This design was run with a modified .lib file in place of the original IHP SG13G2 PDK's. Gate delays, capacitances and power were changed (see the excerpt below), so these are not the results of the original IHP SG13G2. The PDK's .lef, .gds and wire RC files are unchanged.

File: src/rtl/cpu_int_pkg.sv
// rtl/cpu_int_pkg.sv - shared types, default vectors and priority encoder for the interrupt controller
package cpu_int_pkg;

  typedef enum logic [1:0] {INT_IDLE, INT_REQ, INT_SERVICE} int_state_t;

  localparam logic [7:0] VEC_RESET = 8'hFC;
  localparam logic [7:0] VEC_NMI   = 8'hFA;
  localparam logic [7:0] VEC_IRQ   = 8'hFE;

  // Lowest set bit wins; returns 0 when nothing is set.
  function automatic int prio_enc(input logic [15:0] v);
    int r;
    r = 0;
    for (int i = 15; i >= 0; i--) begin
      if (v[i]) r = i;
    end
    return r;
  endfunction

endpackage

File: src/rtl/cpu_int_sync.sv
// rtl/cpu_int_sync.sv - per-channel synchroniser, polarity normalisation and edge detector
module cpu_int_sync #(
  parameter int   SYNC       = 2,
  parameter logic ACTIVE_LOW = 1'b0
) (
  input  logic clk,
  input  logic reset,
  input  logic src,
  output logic s,
  output logic rise
);

  logic [SYNC-1:0] chain;
  logic            d;

  // Flops reset to the inactive level so releasing reset never looks like an edge.
  always_ff @(posedge clk or posedge reset) begin
    if (reset) begin
      chain <= {SYNC{ACTIVE_LOW}};
      d     <= 1'b0;
    end else begin
      chain[0] <= src;
      for (int i = 1; i < SYNC; i++) chain[i] <= chain[i-1];
      d <= s;
    end
  end

  assign s    = chain[SYNC-1] ^ ACTIVE_LOW;
  assign rise = s & ~d;

endmodule

File: src/rtl/cpu_int_ctrl.sv
// rtl/cpu_int_ctrl.sv - N-channel fixed-priority interrupt controller with req/ack handshake
module cpu_int_ctrl
  import cpu_int_pkg::*;
#(
  parameter int             N          = 3,
  parameter int             SYNC       = 2,
  parameter logic [N-1:0]   EDGE_MODE  = 3'b011,
  parameter logic [N-1:0]   ACTIVE_LOW = 3'b110,
  parameter logic [N-1:0]   MASKABLE   = 3'b100,
  parameter logic [N-1:0]   RESET_PEND = 3'b001,
  parameter logic [8*N-1:0] VEC_TABLE  = {VEC_IRQ, VEC_NMI, VEC_RESET},
  localparam int            IW         = (N > 1) ? $clog2(N) : 1
) (
  input  logic          clk,
  input  logic          reset,
  input  logic [N-1:0]  src,
  input  logic [N-1:0]  en,
  input  logic          i_mask,
  input  logic          ack,
  input  logic [N-1:0]  clr,
  output logic          req,
  output logic [IW-1:0] id,
  output logic [7:0]    vec,
  output logic [N-1:0]  pending
);

  int_state_t    state, state_n;
  logic          req_n;
  logic [IW-1:0] id_n, win;
  logic [7:0]    vec_n;
  logic [N-1:0]  pend_n, s, rise, elig, ack_clr;
  logic [15:0]   elig_ext;
  logic [7:0]    vec_tab [2**IW];

  for (genvar g = 0; g < N; g++) begin : g_ch
    cpu_int_sync #(.SYNC(SYNC), .ACTIVE_LOW(ACTIVE_LOW[g])) u_sync (
      .clk(clk), .reset(reset), .src(src[g]), .s(s[g]), .rise(rise[g])
    );
  end

  for (genvar g = 0; g < 2**IW; g++) begin : g_vec
    if (g < N) begin : g_used
      assign vec_tab[g] = VEC_TABLE[8*g +: 8];
    end else begin : g_pad
      assign vec_tab[g] = 8'h00;
    end
  end

  assign elig = en & (~MASKABLE | {N{~i_mask}})
              & ((EDGE_MODE & pending) | (~EDGE_MODE & s));

  always_comb begin
    elig_ext = '0;
    elig_ext[N-1:0] = elig;
    win = IW'(prio_enc(elig_ext));
  end

  always_comb begin
    ack_clr = '0;
    for (int i = 0; i < N; i++)
      ack_clr[i] = (state == INT_REQ) && ack && (id == IW'(i));
  end

  // A new edge beats any clear in the same cycle so no event is dropped.
  assign pend_n = EDGE_MODE & (rise | (pending & ~clr & ~ack_clr));

  always_comb begin
    state_n = state;
    req_n   = req;
    id_n    = id;
    vec_n   = vec;
    case (state)
      INT_IDLE: begin
        req_n = 1'b0;
        if (|elig) begin
          state_n = INT_REQ;
          req_n   = 1'b1;
          id_n    = win;
          vec_n   = vec_tab[win];
        end
      end
      INT_REQ: begin
        if (ack) begin
          state_n = INT_SERVICE;
          req_n   = 1'b0;
        end else if (!(|elig)) begin
          state_n = INT_IDLE;
          req_n   = 1'b0;
        end else begin
          req_n = 1'b1;
          id_n  = win;
          vec_n = vec_tab[win];
        end
      end
      INT_SERVICE: begin
        state_n = INT_IDLE;
        req_n   = 1'b0;
      end
      default: begin
        state_n = INT_IDLE;
        req_n   = 1'b0;
      end
    endcase
  end

  always_ff @(posedge clk or posedge reset) begin
    if (reset) begin
      state   <= INT_IDLE;
      req     <= 1'b0;
      id      <= '0;
      vec     <= 8'h00;
      pending <= RESET_PEND & EDGE_MODE;
    end else begin
      state   <= state_n;
      req     <= req_n;
      id      <= id_n;
      vec     <= vec_n;
      pending <= pend_n;
    end
  end

endmodule

File: config.mk
export PLATFORM = ihp-sg13g2
export DESIGN_NAME = cpu_int_ctrl
export DESIGN_NICKNAME = d
export VERILOG_FILES = /design/src/rtl/cpu_int_pkg.sv /design/src/rtl/cpu_int_sync.sv /design/src/rtl/cpu_int_ctrl.sv
export SDC_FILE = /design/constraint.sdc
export NUM_CORES = 1
export LEC_CHECK = 0
export BUFFER_PORTS_ARGS = -buffer_cell sg13g2_buf_1
export CAP_MARGIN = 10
export CORE_AREA = 18 18 81 84
export DETAILED_ROUTE_END_ITERATION = 8
export DIE_AREA = 0 0 99 102
export GPL_ROUTABILITY_DRIVEN = 0
export GPL_TIMING_DRIVEN = 1
export LIB_FILES = /design/modified/sg13g2_stdcell_typ_1p20V_25C.lib
export PLACE_DENSITY = 0.66
export SYNTH_ARGS = -nofsm -noshare
export SYNTH_HDL_FRONTEND = slang
export SYNTH_SLANG_ARGS = --single-unit
File: constraint.sdc
create_clock -name clk -period 1.59 [get_ports clk]
set_input_delay 0.318 -clock clk [delete_from_list [all_inputs] [get_ports clk]]
set_output_delay 0.318 -clock clk [all_outputs]
set_load 0.01 [all_outputs]
File: ihp-sg13g2_excerpts/config.mk
# Some lines of ihp-sg13g2/config.mk
# A value set with ?= is a default, which the design's own settings replace.
export DONT_USE_CELLS += \
sg13g2_lgcp_1 \
sg13g2_sighold \
sg13g2_slgcp_1 \
sg13g2_dfrbp_2
export MIN_ROUTING_LAYER    ?= Metal2
export MAX_ROUTING_LAYER    ?= Metal5
File: ihp-sg13g2_excerpts/tech.lef
# Some lines of ihp-sg13g2/lef/sg13g2_tech.lef
LAYER Metal2
  TYPE ROUTING ;
  DIRECTION VERTICAL ;
  PITCH 0.48 ;
  WIDTH 0.20 ;
END Metal2
LAYER Metal3
  TYPE ROUTING ;
  DIRECTION HORIZONTAL ;
  PITCH 0.42 ;
  WIDTH 0.20 ;
END Metal3
LAYER Metal4
  TYPE ROUTING ;
  DIRECTION VERTICAL ;
  PITCH 0.48 ;
  WIDTH 0.20 ;
END Metal4
LAYER Metal5
  TYPE ROUTING ;
  DIRECTION HORIZONTAL ;
  PITCH 0.42 ;
  WIDTH 0.20 ;
END Metal5
# Some lines of ihp-sg13g2/lef/sg13g2_stdcell.lef
SITE CoreSite
  CLASS CORE ;
  SIZE 0.48 BY 3.78 ;
END CoreSite
File: ihp-sg13g2_excerpts/setRC.tcl
# Some lines of ihp-sg13g2/setRC.tcl
# kohm/um and pF/um, for estimates until the routed wires are extracted.
set_layer_rc -layer Metal2 -resistance 2.53519E-03 -capacitance 1.69121E-04
set_layer_rc -layer Metal3 -resistance 1.54329E-03 -capacitance 1.82832E-04
set_layer_rc -layer Metal4 -resistance 6.31424E-04 -capacitance 1.66454E-04
set_layer_rc -layer Metal5 -resistance 6.84051E-04 -capacitance 8.57431E-05
set_wire_rc -signal -resistance 2.07259E-03 -capacitance 1.73072E-04
set_wire_rc -clock -resistance 2.48603E-03 -capacitance 1.44812E-04
File: ihp-sg13g2_excerpts/modified/cells.lib
/* modified .lib (not the original values) */
/* Excerpt of the modified library that the flow read. It holds, for a selection of cell families,
   the type with the most instances after synthesis of the first run. It also covers part of the
   worst setup path after synthesis of the first run. Delay tables are given for some arcs of that
   path, cut to the rows and columns near its slews and loads. The other tables are samples, cut to
   their first index points. Other cells, attributes and tables are omitted. */
/* /design/modified/sg13g2_stdcell_typ_1p20V_25C.lib (modified) */
library (sg13g2_stdcell_typ_1p20V_25C) {
  delay_model : table_lookup;
  capacitive_load_unit (1,pf);
  leakage_power_unit : "1pW";
  time_unit : "1ns";
  voltage_unit : "1V";
  nom_voltage : 1.2;
  power_lut_template (POWER_7x7ds1) {
    variable_1 : input_transition_time;
    variable_2 : total_output_net_capacitance;
  }
  lu_table_template (TIMING_DELAY_7x7ds1) {
    variable_1 : input_net_transition;
    variable_2 : total_output_net_capacitance;
  }
  power_lut_template (passive_POWER_7x1ds1) {
    variable_1 : input_transition_time;
  }
  cell (sg13g2_a21o_1) {
    area : 12.7008;
    cell_leakage_power : 102.892;
    pin (X) {
      direction : "output";
      function : "((A1*A2)+B1)";
      max_capacitance : 0.3;
      timing () {
        related_pin : "A1";
        timing_sense : positive_unate;
        timing_type : combinational;
        cell_rise (TIMING_DELAY_7x7ds1) {
          index_1 ("0.0186, 0.0966, 0.174");
          index_2 ("0.001, 0.0234, 0.039");
          values ( \
            "0.0678457, 0.127226, 0.164197", \
            "0.0979801, 0.157466, 0.194419", \
            "0.119336, 0.179765, 0.216747" \
          );
        }
      }
    }
    pin (A1) {
      direction : "input";
      capacitance : 0.00233712;
    }
    pin (A2) {
      direction : "input";
      capacitance : 0.00241431;
    }
    pin (B1) {
      direction : "input";
      capacitance : 0.0022632;
    }
  }
  cell (sg13g2_and2_1) {
    area : 9.072;
    cell_leakage_power : 156.875;
    pin (X) {
      direction : "output";
      function : "(A*B)";
      max_capacitance : 0.3;
    }
    pin (A) {
      direction : "input";
      capacitance : 0.00236458;
    }
    pin (B) {
      direction : "input";
      capacitance : 0.00235859;
    }
  }
  cell (sg13g2_and3_1) {
    area : 12.7008;
    pin (X) {
      direction : "output";
      function : "(A*B*C)";
      max_capacitance : 0.3;
      timing () {
        related_pin : "C";
        timing_sense : positive_unate;
        timing_type : combinational;
        cell_rise (TIMING_DELAY_7x7ds1) {
          index_1 ("0.0186, 0.0966");
          index_2 ("0.001, 0.0234");
          values ( \
            "0.15239, 0.26392", \
            "0.19536, 0.307856" \
          );
        }
      }
    }
    pin (A) {
      direction : "input";
      capacitance : 0.00235822;
    }
    pin (B) {
      direction : "input";
      capacitance : 0.0023384;
    }
    pin (C) {
      direction : "input";
      capacitance : 0.00234591;
    }
  }
  cell (sg13g2_buf_1) {
    area : 7.2576;
    cell_leakage_power : 71.7061;
    pin (X) {
      direction : "output";
      function : "A";
      max_capacitance : 0.3;
      timing () {
        related_pin : "A";
        timing_sense : positive_unate;
        timing_type : combinational;
        cell_rise (TIMING_DELAY_7x7ds1) {
          index_1 ("0.0186, 0.0966");
          index_2 ("0.001, 0.0234");
          values ( \
            "0.0621261, 0.144144", \
            "0.103718, 0.186535" \
          );
        }
      }
      internal_power () {
        related_pin : "A";
        rise_power (POWER_7x7ds1) {
          index_1 ("0.0186, 0.0966, 0.174");
          index_2 ("0.001, 0.0234");
          values ( \
            "0.0073716, 0.0079005", \
            "0.00702153, 0.00745505", \
            "0.00707054, 0.00738857" \
          );
        }
      }
    }
    pin (A) {
      direction : "input";
      capacitance : 0.00185598;
    }
  }
  cell (sg13g2_dfrbpq_1) {
    area : 48.9888;
    cell_leakage_power : 520.726;
    pin (Q) {
      direction : "output";
      function : "IQ";
      max_capacitance : 0.3;
      timing () {
        related_pin : "CLK";
        timing_sense : non_unate;
        timing_type : rising_edge;
        cell_rise (TIMING_DELAY_7x7ds1) {
          index_1 ("0.0186, 0.0966");
          index_2 ("0.001, 0.0234, 0.039");
          values ( \
            "0.19539, 0.276945, 0.33109", \
            "0.242354, 0.324627, 0.378918" \
          );
        }
      }
    }
    pin (CLK) {
      direction : "input";
      capacitance : 0.00252041;
      internal_power () {
        rise_power (passive_POWER_7x1ds1) {
          index_1 ("0.0186, 0.0966, 0.174");
          values ( \
            "0.0118201, 0.0114067, 0.011435" \
          );
        }
      }
    }
    pin (D) {
      direction : "input";
      capacitance : 0.00129185;
    }
    pin (RESET_B) {
      direction : "input";
      capacitance : 0.00462886;
    }
    ff (IQ,IQN) {
      clear : "RESET_B'";
      clocked_on : "CLK";
      next_state : "D";
    }
  }
  cell (sg13g2_inv_1) {
    area : 5.4432;
    cell_leakage_power : 54.1828;
    pin (Y) {
      direction : "output";
      function : "!(A)";
      max_capacitance : 0.3;
      timing () {
        related_pin : "A";
        timing_sense : negative_unate;
        timing_type : combinational;
        cell_rise (TIMING_DELAY_7x7ds1) {
          index_1 ("0.0186, 0.0966, 0.174");
          index_2 ("0.001, 0.0234");
          values ( \
            "0.0195365, 0.0806521", \
            "0.0378417, 0.12101", \
            "0.0469863, 0.152978" \
          );
        }
      }
      internal_power () {
        related_pin : "A";
        rise_power (POWER_7x7ds1) {
          index_1 ("0.0186, 0.0966");
          index_2 ("0.001, 0.0234, 0.039");
          values ( \
            "0.00208017, 0.00267497, 0.00266679", \
            "0.00207955, 0.00234386, 0.00244889" \
          );
        }
      }
    }
    pin (A) {
      direction : "input";
      capacitance : 0.00263805;
    }
  }
  cell (sg13g2_nand2_1) {
    area : 7.2576;
    cell_leakage_power : 76.3709;
    pin (Y) {
      direction : "output";
      function : "!(A*B)";
      max_capacitance : 0.3;
    }
    pin (A) {
      direction : "input";
      capacitance : 0.00222217;
    }
    pin (B) {
      direction : "input";
      capacitance : 0.00229315;
    }
  }
  cell (sg13g2_nand3_1) {
    area : 9.072;
    pin (Y) {
      direction : "output";
      function : "!(A*B*C)";
      max_capacitance : 0.3;
      timing () {
        related_pin : "B";
        timing_sense : negative_unate;
        timing_type : combinational;
        cell_rise (TIMING_DELAY_7x7ds1) {
          index_1 ("0.0186, 0.0966");
          index_2 ("0.001, 0.0234, 0.039");
          values ( \
            "0.023039, 0.0726143, 0.106409", \
            "0.0444967, 0.10641, 0.141118" \
          );
        }
      }
    }
    pin (A) {
      direction : "input";
      capacitance : 0.00221742;
    }
    pin (B) {
      direction : "input";
      capacitance : 0.00231731;
    }
    pin (C) {
      direction : "input";
      capacitance : 0.00229396;
    }
  }
  cell (sg13g2_nand3b_1) {
    area : 12.7008;
    pin (Y) {
      direction : "output";
      function : "!(!A_N*B*C)";
      max_capacitance : 0.3;
      timing () {
        related_pin : "A_N";
        timing_sense : positive_unate;
        timing_type : combinational;
        cell_fall (TIMING_DELAY_7x7ds1) {
          index_1 ("0.0186, 0.0966");
          index_2 ("0.001, 0.0234");
          values ( \
            "0.0593955, 0.166964", \
            "0.084013, 0.191597" \
          );
        }
      }
    }
    pin (A_N) {
      direction : "input";
      capacitance : 0.00171137;
    }
    pin (B) {
      direction : "input";
      capacitance : 0.00228928;
    }
    pin (C) {
      direction : "input";
      capacitance : 0.00230218;
    }
  }
  cell (sg13g2_nor2_1) {
    area : 7.2576;
    cell_leakage_power : 93.7036;
    pin (Y) {
      direction : "output";
      function : "!(A+B)";
      max_capacitance : 0.3;
      timing () {
        related_pin : "A";
        timing_sense : negative_unate;
        timing_type : combinational;
        cell_rise (TIMING_DELAY_7x7ds1) {
          index_1 ("0.0186, 0.0966, 0.174");
          index_2 ("0.001, 0.0234, 0.039");
          values ( \
            "0.0390115, 0.160813, 0.244307", \
            "0.0610179, 0.189757, 0.273533", \
            "0.0729752, 0.215012, 0.299856" \
          );
        }
      }
    }
    pin (A) {
      direction : "input";
      capacitance : 0.00304068;
    }
    pin (B) {
      direction : "input";
      capacitance : 0.00291906;
    }
  }
  cell (sg13g2_o21ai_1) {
    area : 9.072;
    cell_leakage_power : 122.841;
    pin (Y) {
      direction : "output";
      function : "!((A1+A2)*B1)";
      max_capacitance : 0.3;
      timing () {
        related_pin : "A1";
        timing_sense : negative_unate;
        timing_type : combinational;
        cell_rise (TIMING_DELAY_7x7ds1) {
          index_1 ("0.0186, 0.0966");
          index_2 ("0.001, 0.0234");
          values ( \
            "0.0741941, 0.248226", \
            "0.105837, 0.284196" \
          );
        }
      }
    }
    pin (A1) {
      direction : "input";
      capacitance : 0.00259609;
    }
    pin (A2) {
      direction : "input";
      capacitance : 0.00257226;
    }
    pin (B1) {
      direction : "input";
      capacitance : 0.00247142;
    }
  }
  cell (sg13g2_or4_1) {
    area : 14.5152;
    cell_leakage_power : 79.4298;
    pin (X) {
      direction : "output";
      function : "(A+B+C+D)";
      max_capacitance : 0.3;
      timing () {
        related_pin : "A";
        timing_sense : positive_unate;
        timing_type : combinational;
        cell_rise (TIMING_DELAY_7x7ds1) {
          index_1 ("0.0186, 0.0966, 0.174");
          index_2 ("0.001, 0.0234");
          values ( \
            "0.0574175, 0.116612", \
            "0.0940355, 0.1531", \
            "0.119339, 0.179454" \
          );
        }
      }
    }
    pin (A) {
      direction : "input";
      capacitance : 0.00251021;
    }
    pin (B) {
      direction : "input";
      capacitance : 0.00242224;
    }
    pin (C) {
      direction : "input";
      capacitance : 0.00239046;
    }
    pin (D) {
      direction : "input";
      capacitance : 0.00231082;
    }
  }
  cell (sg13g2_tielo) {
    area : 7.2576;
    cell_leakage_power : 35.8658;
    pin (L_LO) {
      direction : "output";
      function : "0";
    }
  }
}
The following results are with the modified .lib, not the original.
* Word level (Yosys, flattened, before mapping)
Cells that the tools add are included.
Storage, ports and cells: word-level logic and storage cells 60, flip-flop bits (word level) 23, bits of input ports 13
Cells by class: bitwise gates (word level) 16, equality and inequality tests 5, mux-type cells 19, $lt $le $gt $ge 1, reductions and logical operators 9
Operators with widths (number):
- 8-bit 2-to-1 mux | 4
- 8-bit binary-select mux with 2-bit select | 1
- 2-bit 2-to-1 mux | 8
- 8-bit one-hot mux with 2 select lines | 1
- 2-bit one-hot mux with 2 select lines | 2
- 3-bit AND | 2
- 1-bit inverter | 5
- 2-bit AND | 2
- 2-bit by 1-bit equality test with 1-bit output (second input constant) | 2
- 2-bit zero test | 2
- 2-bit != test (second input constant) | 2
- 2-bit inverter | 2
- 2-bit AND reduction | 2
- 3-bit greater-or-equal comparator (second input constant) | 1
- 1-bit logical AND | 3
- 3-bit != test (second input constant) | 1
- 2-bit inverter with 3-bit output | 1
- 2-bit by 3-bit OR with 3-bit output | 1
- 3-bit OR reduction | 1
- 1-bit AND | 2
- 1-bit 2-to-1 mux | 2
- 2-bit OR | 1
- 1-bit one-hot mux with 2 select lines | 1
- 2-bit nonzero test | 1

* Longest topological paths before layout
Gate-level depths: netlist of the first run.
word-level depth 13, mapped depth 3, gate-level depth less buffers 3

* Modules after synthesis
From an unflattened synthesis of the first run, not the netlist that was laid out.
Unflattened totals: cells, all modules 68, area total of the unflattened synthesis 1364.4 um^2
By module, submodules not included:
- cpu_int_ctrl | area an instance 858.1 um^2, cells an instance 51, times used 1, seq. area each 489.9 um^2
- cpu_int_sync (g_ch[1].u_sync ...) | area an instance 170.6 um^2, cells an instance 6, times used 2, seq. area each 147.0 um^2
- cpu_int_sync (g_ch[0].u_sync) | area an instance 165.1 um^2, cells an instance 5, times used 1, seq. area each 147.0 um^2

* Worst setup path after synthesis of the first run
Ideal clock, no wire load.
kind input to register, from in i_mask, to reg vec[2], buffers on the path 0, arrival time 0.632 ns, stages 3, library setup time 0.152 ns, path slack 0.806 ns, path through nand3b_1 -> nand3_1 -> and3_1
On the way: longest elaborated chain between the ends 13, elaborated cells between the ends (all ways) 14, classes of those cells 9 x mux; 4 x bitwise; 1 x reduce/logical
Ends and longest elaborated chain:
- start, declared | line cpu_int_ctrl.sv:18 | input logic i_mask,
- 1-bit inverter (*) | line cpu_int_ctrl.sv:49 | assign elig = en & (~MASKABLE | {N{~i_mask}})
- 3-bit AND (*) | line cpu_int_ctrl.sv:49
- 3-bit AND (*) | line cpu_int_ctrl.sv:50 | & ((EDGE_MODE & pending) | (~EDGE_MODE & s));
- 2-bit 2-to-1 mux (3 in a row) | line cpu_int_pkg.sv:15 | if (v[i]) r = i;
- 2-bit inverter with 3-bit output (implied by the code) | line cpu_int_ctrl.sv:79, cpu_int_ctrl.sv:92
- 8-bit binary-select mux with 2-bit select | line cpu_int_ctrl.sv:79, cpu_int_ctrl.sv:92
- 8-bit 2-to-1 mux (implied by the code) (2 in a row) | line cpu_int_ctrl.sv:79, cpu_int_ctrl.sv:92
- 8-bit 2-to-1 mux (*) | line cpu_int_ctrl.sv:75, cpu_int_ctrl.sv:86
- 8-bit 2-to-1 mux | line cpu_int_ctrl.sv:83 | if (ack) begin
- 8-bit one-hot mux with 2 select lines (*) | line cpu_int_ctrl.sv:72 | case (state)
- end signal, assigned | line cpu_int_ctrl.sv:117 | vec <= vec_n;
- end, declared | line cpu_int_ctrl.sv:23 | output logic [7:0] vec,
Mark *: on every way between the ends. The rest lies on a longest branch, timed or not. The select of a mux whose other input is x is not followed. A chain may end at the register's enable or synchronous reset.

* The excerpt's cells in the synthesized netlist of the first run
Cells by type:
- dfrbpq_1 | number 18, area of all instances 881.8 um^2
- inv_1 | number 9, area of all instances 49.0 um^2
- buf_1 | number 6, area of all instances 43.5 um^2
- nand2_1 | number 4, area of all instances 29.0 um^2
- a21o_1 | number 3, area of all instances 38.1 um^2
- nor2_1 | number 3, area of all instances 21.8 um^2
- and2_1 | number 2, area of all instances 18.1 um^2
- nand3_1 | number 2, area of all instances 18.1 um^2
- o21ai_1 | number 2, area of all instances 18.1 um^2
- or4_1 | number 1, area of all instances 14.5 um^2
- and3_1 | number 1, area of all instances 12.7 um^2
- nand3b_1 | number 1, area of all instances 12.7 um^2
- tielo | number 1, area of all instances 7.3 um^2
- other types (7) | number 11, area of all instances 114.2 um^2
- all cells | number 64, area of all instances 1279.1 um^2

* Worst setup path after synthesis of the first run, arc by arc
Ideal clock, no wire load.
Launch: kind input to register, arrival at the input port 0.3180 ns
Arc by arc:
- nand3b_1 | arc A_N -> Y, edges fall -> fall, input transition 0.0000 ns, fanout 5, load 0.0116 pF, cell delay 0.1042 ns
- nand3_1 | arc B -> Y, edges fall -> rise, input transition 0.0944 ns, fanout 1, load 0.0024 pF, cell delay 0.0477 ns
- and3_1 | arc C -> X, edges rise -> rise, input transition 0.0330 ns, fanout 1, load 0.0013 pF, cell delay 0.1617 ns
At the end point: arrival time 0.6316 ns, required time 1.4378 ns, path slack 0.8062 ns

The following results are with the modified .lib, not the original.
==> flow_summary.ini, run 1 <==
[synth]
mappedNetlistArea_mm2 = 0.00128
ys_seq_elements = 18
synthTopCellsByArea = dfrbpq_1 (69%), inv_1 (3.8%), buf_1 (3.4%)
yosysUniqueCellTypes = 20
netlist.area_leader.share_pct = 68.9
syn-instance-count = 64
yosys_warnings = 1
synth_ff_type = dfrbpq_1
synth_comb_area_leader = simple AND/OR/NAND/NOR gates
yosys.area_share.simple_pct = 14.6
synth_seq_area_share_pct = 68.9
synth_top_area_cell = dfrbpq_1
syn_area_per_cell_um2 = 20.0
synth_compound_area_share_pct = 8.65
synth_xor_area_share_pct = 0
muxShareOfSynthArea_pct = 0

[worst_setup_path]
cpMaxStageDelayCell = dfrbpq_1
r2r-end = vec[2]
worstSetupStartpointType = flop
critPathCaptureType = primary output
cp_max_fo = 6
worstSetupPathType = reg2out
max_stage_delay_ps = 280
reg2reg_from = pending[0]
crit_required_ps = 1270
rrSetupSlack_ps = 790
path_delay_family = flip-flops
worst-path-buf-inv = 1
crit_chain = buf_1
rr_worst_depth = 3
cp_data_arrival_time_ps = 650

[sta]
max_freq_mhz = 1030
drv_fanout = 0
drv_slew = 0
fin_crit_ps = 972
tns_ps = 0
rsz0062_at_grt = no
setup_viol = 0
slew_headroom_pct = 89.4
timing.final.crit_share_pct = 61.1
final.setup_skew_ps = 6.27
hold_violations = 0
worstMarginPinSlew_ps = 265

[finish]
fillers = 263
area_growth_pct = 15.7
diodes = 0
final_common_cell = buf_1
fin_util_pct = 36.9
final_cell_mix = buf_1 (25), dfrbpq_1 (18), inv_1 (11), buf_2 (5), nand2_1 (4)
layout-drive-gt1-share_pct = 7.69
nets = 104

[global_routing]
antenna_found_initial = 0
grtUsageTotal_pct = 3.24
grt_first_pass_wirelength_um = 3340
grt_pass1_vias = 522
overflow = 0
grt_max_degree = 9

[cts]
clk_path_buf_depth = 2
ctsHoldBuffers = 0
cts_max_level = 2
cts_resized = 0
worstSkewPairLatency_ps = 220
cts_root_buf = buf_2
cts.clk_slew.worst_paths_ps = 70
cts.sinks = 18
cts_setup_buffers = 0
cts_buffers = 5
cts_tree = done

[drt]
ant_nets = 0
routedWlPerCell_um = 23.5
drc = 0
wl_metal3_um = 1020
drtPass1Iterations = 4
drt_wl_total_um = 2140
metal4_length_um = 24
wl_metal2_um = 1090
drt-initial-drc-count = 32
dr.max_layer_used = Metal4
vias_per_cell = 5.35
via_count = 487

[power_and_ir_drop]
switching_share_pct = 16.0
p_clk_share_pct = 17.3
seq_power_share_pct = 71.9
peakVddDrop_v = 0.00372
switching_power_w = 0.000162
p_per_area_mw_per_mm2 = 684
p_int_w = 0.000851
pwr-share-comb_pct = 10.8
p_leak_nw = 106

[worst_hold_path]
hold_start = src[0]
hold_depth = 1
hold_class = in2reg
whs_endpoint = g_ch[0].u_sync.chain[0]

[placement]
dp_hpwl_um = 1740
port_buffers = 23

[floorplan]
dieArea_mm2 = 0.0101
nWellTaps = 0
start_util_pct = 31.9
die_w_um = 99
coreArea_mm2 = 0.00401
fp-row-count = 17
die_h_um = 102
boundaryPins = 27

[status]
status = finished, final reports clean

[run]
cap_viol_max_count = 0
==> stage by stage <==
step / cells / power [W] / hold slack (ps) / setup WS, ps / instance area, um^2
6_report: 91 / 0.00101 / 188 / 618 / 1480
2_1_floorplan: 65 / 0.000802 / 230 / 773 / 1290
4_1_cts: 91 / 0.00102 / 181 / 600 / 1480
5_1_grt: 91 / 0.00106 / 144 / 542 / 1480
3_3_place_gp: 84 / 0.000847 / 232 / 532 / 1420
3_5_place_dp: 84 / 0.000852 / 231 / 522 / 1420
==> how the worst max path moves through the flow <==
stage / start / endpoint / slack (ps) / cells past startpoint
detailed placement: reset / vec[2] / 520 / 3
global route: vec[6] / vec[5] / 540 / 1
global placement: reset / id[1] / 530 / 3
CTS: vec[6] / vec[5] / 600 / 1
finish: vec[6] / vec[5] / 620 / 1
floorplan: reset / g_ch[0].u_sync.chain[0] / 770 / 1
==> sequential cells by signal, summed over array words and instances (netlist names) <==
name,count
g_ch.u_sync.chain,6
g_ch.u_sync.d,2
id,2
pending,2
req,1
state,2
vec,3
==> cell families (layout without fill, tap and decap cells) <==
group                  after synthesis  after routing
and+or+nand+nor                     20             20
buffers and inverters               15             41
other                                1              2
AOI/OAI and AO/OA                   10             10
DFF                                 18             18
==> synthesized netlist by cell type (all sizes together), types with 2 or more instances <==
library cell,n
o21ai,2
nand3,2
inv,9
a21o,3
a21oi,3
dfrbpq,18
nand2,4
a22oi,2
buf,6
nor2,3
nand2b,3
and2,2
==> layout make-up <==
cell class	count	area, um^2	share of cell area [%]
flip-flops and latches	18	882	59.6
multi-input cells	30	298	20.1
repair buffers	25	181	12.3
inverters	9	49.0	3.31
clock buffers	5	45.4	3.06
tie cells	2	14.5	0.980
clock inverters	2	10.9	0.735
==> power groups by stage <==
| stage | clock (W) | sequential (W) | combinational, W |
|---|---|---|---|
| after floorplan | 0 | 0.000743 | 0.0000592 |
| after global placement | 0 | 0.000737 | 0.000109 |
| after detailed placement | 0 | 0.000740 | 0.000112 |
| after CTS | 0.000179 | 0.000729 | 0.000113 |
| after global routing | 0.000201 | 0.000731 | 0.000124 |
| final | 0.000175 | 0.000728 | 0.000109 |
==> metal layers <==
metal / up-vias / global-route usage (%)
Metal4: 0 / 0
Metal5: - / 0
Metal1: 267 / -
Metal2: 215 / 7.99
Metal3: 5 / 5.24
==> worst reg2reg max path, delay by kind of cell, from the launching register on <==
kind             cells  stage delay [ps]
DFF                  1              270
and+or+nand+nor      3              390
(Power assumes the default switching activity.)
==> run 2: changes to the inputs <==
==> constraint.sdc (replaced) <==
create_clock -name clk -period 1 [get_ports clk]
set_input_delay 0.2 -clock clk [delete_from_list [all_inputs] [get_ports clk]]
set_output_delay 0.2 -clock clk [all_outputs]
set_load 0.01 [all_outputs]
The following results are with the modified .lib, not the original.
==> flow_summary.ini, run 2 (same netlist as run 1, synthesis figures left out) <==
[status]
status = finished, final reports clean

[worst_setup_path]
critPathCaptureType = primary output
worstSetupPathType = reg2out
path_delay_family = flip-flops
crit_chain = buf_1
cpMaxStageDelayCell = dfrbpq_1
crit_required_ps = 800
reg2reg_from = state[1]
cp_max_fo = 6
worst-path-buf-inv = 1
cp_data_arrival_time_ps = 660
startpoint = vec[6]
max_stage_delay_ps = 280
worstSetupStartpointType = flop

[cts]
cts_setup_buffers = 0
cts.sinks = 18
clk_path_buf_depth = 2
cts_max_level = 2
cts_root_buf = buf_2
ctsHoldBuffers = 0
worstSkewPairLatency_ps = 230
cts_resized = 0
cts_buffers = 5
cts.clk_slew.worst_paths_ps = 70
cts_tree = done

[global_routing]
antenna_found_initial = 0
grt_first_pass_wirelength_um = 3430
grt_max_degree = 8
grtUsageTotal_pct = 3.40
grt_pass1_vias = 526
overflow = 0

[sta]
slew_headroom_pct = 94.2
tns_ps = 0
timing.final.crit_share_pct = 85.9
worstMarginPinSlew_ps = 146
setup_slack_ps = 141
drv_slew = 0
drv_fanout = 0
rsz0062_at_grt = no
setup_viol = 0
hold_violations = 0
final.setup_skew_ps = 5.38
max_freq_mhz = 1160
fin_crit_ps = 859

[drt]
routedWlPerCell_um = 23.5
ant_nets = 0
drtPass1Iterations = 4
drc = 0
via_count = 446
drt-initial-drc-count = 41
vias_per_cell = 4.85
drt_wl_total_um = 2170

[finish]
final_common_cell = buf_1
area_growth_pct = 16.5
largest_reg_flops = 6
final_cell_mix = buf_1 (25), dfrbpq_1 (18), inv_1 (11), buf_2 (6), nand2_1 (4)
diodes = 0
fillers = 267
regArea_um2 = 882
top_regs = g_ch.u_sync.chain: 6 flops, vec: 3 flops
multi_input_area_um2 = 298
layout-drive-gt1-share_pct = 8.70
nets = 105
largest-register = g_ch.u_sync.chain

[floorplan]
coreArea_mm2 = 0.00401
die_w_um = 99
start_util_pct = 31.9
dieArea_mm2 = 0.0101
boundaryPins = 27
die_h_um = 102
nWellTaps = 0
fp-row-count = 17

[placement]
port_buffers = 23
dp_hpwl_um = 1790
dp_slack_ps = 177

[worst_hold_path]
hold_start = src[0]
hold_class = in2reg

[power_and_ir_drop]
p_per_area_mw_per_mm2 = 1080
p_leak_nw = 105
peakVddDrop_v = 0.00224

[run]
cap_viol_max_count = 0
[run 2: cell type report]
class	count	area share, %
flip-flops and latches	18	59.2
multi-input cells	30	20.0
repair buffers	26	12.8
inverters	9	3.29
clock buffers	5	3.05
tie cells	2	0.974
clock inverters	2	0.731
[run 2: through the flow]
| stage | instances | instance area, um^2 | hold slack [ps] | util, % | power [W] |
|---|---|---|---|---|---|
| 3_3_place_gp | 85 | 1430 | 232 | 35.7 | 0.00135 |
| 3_5_place_dp | 85 | 1430 | 241 | 35.7 | 0.00136 |
| 4_1_cts | 92 | 1490 | 59.4 | 37.1 | 0.00162 |
| 5_1_grt | 92 | 1490 | 32.3 | 37.1 | 0.00168 |
| 2_1_floorplan | 65 | 1290 | 230 | - | 0.00128 |
| 6_report | 92 | 1490 | 67.0 | 37.1 | 0.00161 |
[run 2: worst paths after layout]
path                                                 to  slack, ps  cells past startpoint
worst max-delay path                             vec[7]        140                      1
min in group asynchronous       g_ch[1].u_sync.chain[1]        300                      2
worst min-delay path            g_ch[0].u_sync.chain[0]         70                      1
worst max register to register                   vec[2]        210                      3
worst min register to register  g_ch[0].u_sync.chain[1]        260                      0
max in group asynchronous                    pending[1]        470                      3
[run 2: per-layer routing]
layer	wire length, um	track usage (%)	up-vias
Metal5	0	0	-
Metal4	23	0	0
Metal3	978	5.35	2
Metal2	1160	8.56	175
Metal1	-	-	269
[run 2: power by group]
group / switching, W / internal (W)
clock network: 0.000140 / 0.000135
registers: 0.0000283 / 0.00113
logic: 0.0000846 / 0.0000901
total: 0.000253 / 0.00135
==> run 3: changes to the inputs <==
==> constraint.sdc (replaced) <==
create_clock -name clk -period 0.85 [get_ports clk]
set_input_delay 0.17 -clock clk [delete_from_list [all_inputs] [get_ports clk]]
set_output_delay 0.17 -clock clk [all_outputs]
set_load 0.01 [all_outputs]
The following results are with the modified .lib, not the original.
==> flow_summary.ini, run 3 (same netlist as run 1, synthesis figures left out) <==
[finish]
fin_area_mm2 = 0.00159
multi_input_area_um2 = 298
area_growth_pct = 24.0
largest-register = g_ch.u_sync.chain
final_cell_mix = buf_1 (18), buf_2 (14), dfrbpq_1 (12), inv_1 (11), dfrbpq_2 (6)
final_common_cell = buf_1
top_regs = g_ch.u_sync.chain: 6 flops, vec: 3 flops
diodes = 0
largest_reg_flops = 6
regArea_um2 = 893
nets = 109
fillers = 265
layout-drive-gt1-share_pct = 25.0

[worst_setup_path]
crit_chain = buf_2
cpMaxStageDelayCell = dfrbpq_2
critPathCaptureType = primary output
worst-path-buf-inv = 1
endpoint = vec[5]
max_stage_delay_ps = 270
rr_worst_depth = 4
startpoint = vec[6]
crit_required_ps = 680
worstSetupPathType = reg2out
cp.depth = 1
r2r-end = req
cp_data_arrival_time_ps = 630
rrSetupSlack_ps = 70
path_delay_family = flip-flops
cp_max_fo = 6
worstSetupStartpointType = flop
reg2reg_from = pending[1]

[global_routing]
overflow = 0
antenna_found_initial = 0
grt_pass1_vias = 544
grtUsageTotal_pct = 3.51
grt_max_degree = 8
grt_first_pass_wirelength_um = 3560

[floorplan]
die_w_um = 99
coreArea_mm2 = 0.00401
fp-row-count = 17
dieArea_mm2 = 0.0101
start_util_pct = 31.9
nWellTaps = 0
boundaryPins = 27
die_h_um = 102

[placement]
dp_hpwl_um = 1760
port_buffers = 23
dpl_cell_area_mm2 = 0.00144

[sta]
drv_fanout = 0
worstMarginPinSlew_ps = 149
max_freq_mhz = 1250
timing.final.crit_share_pct = 93.8
hold_slack_ps = 48.6
drv_slew = 0
rsz0062_at_grt = yes
hold_violations = 0
slew_headroom_pct = 94.1
setup_viol = 0
final.setup_skew_ps = 1.86
fin_crit_ps = 797

[drt]
via_count = 493
drt_wl_total_um = 2280
vias_per_cell = 5.14
routedWlPerCell_um = 23.7
drtPass1Iterations = 5
drc = 0
drt-initial-drc-count = 16
ant_nets = 0

[cts]
cts_root_buf = buf_2
cts.clk_slew.worst_paths_ps = 70
cts.sinks = 18
cts_max_level = 2
cts_buffers = 5
cts_tree = done
clk_path_buf_depth = 2
worstSkewPairLatency_ps = 230

[status]
status = finished, final reports clean

[power_and_ir_drop]
peakVddDrop_v = 0.00371
p_per_area_mw_per_mm2 = 1230
p_leak_nw = 102

[worst_hold_path]
hold_class = in2reg

[run]
cap_viol_max_count = 0
[run 3: metal layers]
metal | part of all wire, % | wire [um] | global-route usage, %
Metal5 | 0 | 0 | 0
Metal4 | 0.66 | 15 | 0
Metal3 | 45 | 1030 | 5.61
Metal2 | 54 | 1230 | 8.74
[run 3: worst min path at each step]
stage | from | to | slack, ps | cells after the start
4_1_cts | src[0] | g_ch[0].u_sync.chain[0] | 20 | 1
3_3_place_gp | g_ch[1].u_sync.chain[0] | g_ch[1].u_sync.chain[1] | 230 | 0
5_1_grt | src[2] | g_ch[2].u_sync.chain[0] | 10 | 2
3_5_place_dp | g_ch[0].u_sync.chain[0] | g_ch[0].u_sync.chain[1] | 230 | 0
6_report | src[1] | g_ch[1].u_sync.chain[0] | 50 | 2
2_1_floorplan | src[0] | g_ch[0].u_sync.chain[0] | 210 | 0
[run 3: worst register-to-register path, stage delays in order (launching register included)]
cell and delay, ps:
dfrbpq_2 280, buf_1 100, nand2_1 70, nand3_1 60, and2_1 140
[run 3: metrics by stage]
step / worst slack, ps / utilization (%) / std cells / setup TNS, ps / power, W
after floorplan: 169 / - / 65 / 0 / 0.00150
after global placement: 85.5 / 35.8 / 85 / 0 / 0.00159
after detailed placement: 47.8 / 35.8 / 85 / 0 / 0.00160
after CTS: 3.75 / 37.3 / 92 / 0 / 0.00192
after global routing: -13.6 / 39.5 / 96 / -69.0 / 0.00204
final: 52.7 / 39.5 / 96 / 0 / 0.00195
[run 3: area by class of cell]
class | count | share of cell area (%)
Clock buffer | 5 | 2.86
Multi-Input combinational cell | 30 | 18.8
Inverter | 9 | 3.09
Timing Repair Buffer | 30 | 17.4
Tie cell | 2 | 0.915
Sequential cell | 18 | 56.3
Clock inverter | 2 | 0.686
[run 3: what timing repair did]
| item | in CTS | in global routing |
|---|---|---|
| setup endpoints to repair | 5 | 11 |
| pin swaps | 0 | 1 |
| endpoints found under the hold margin | 0 | 1 |
| hold buffers | 0 | 1 |
| resized for setup | 2 | 15 |
| setup buffers | 0 | 3 |
[run 3: report_power, final]
group	internal [W]	switching (W)
Combinational	0.000146	0.000101
Sequential	0.00134	0.0000378
Clock	0.000159	0.000171
Total	0.00164	0.000310
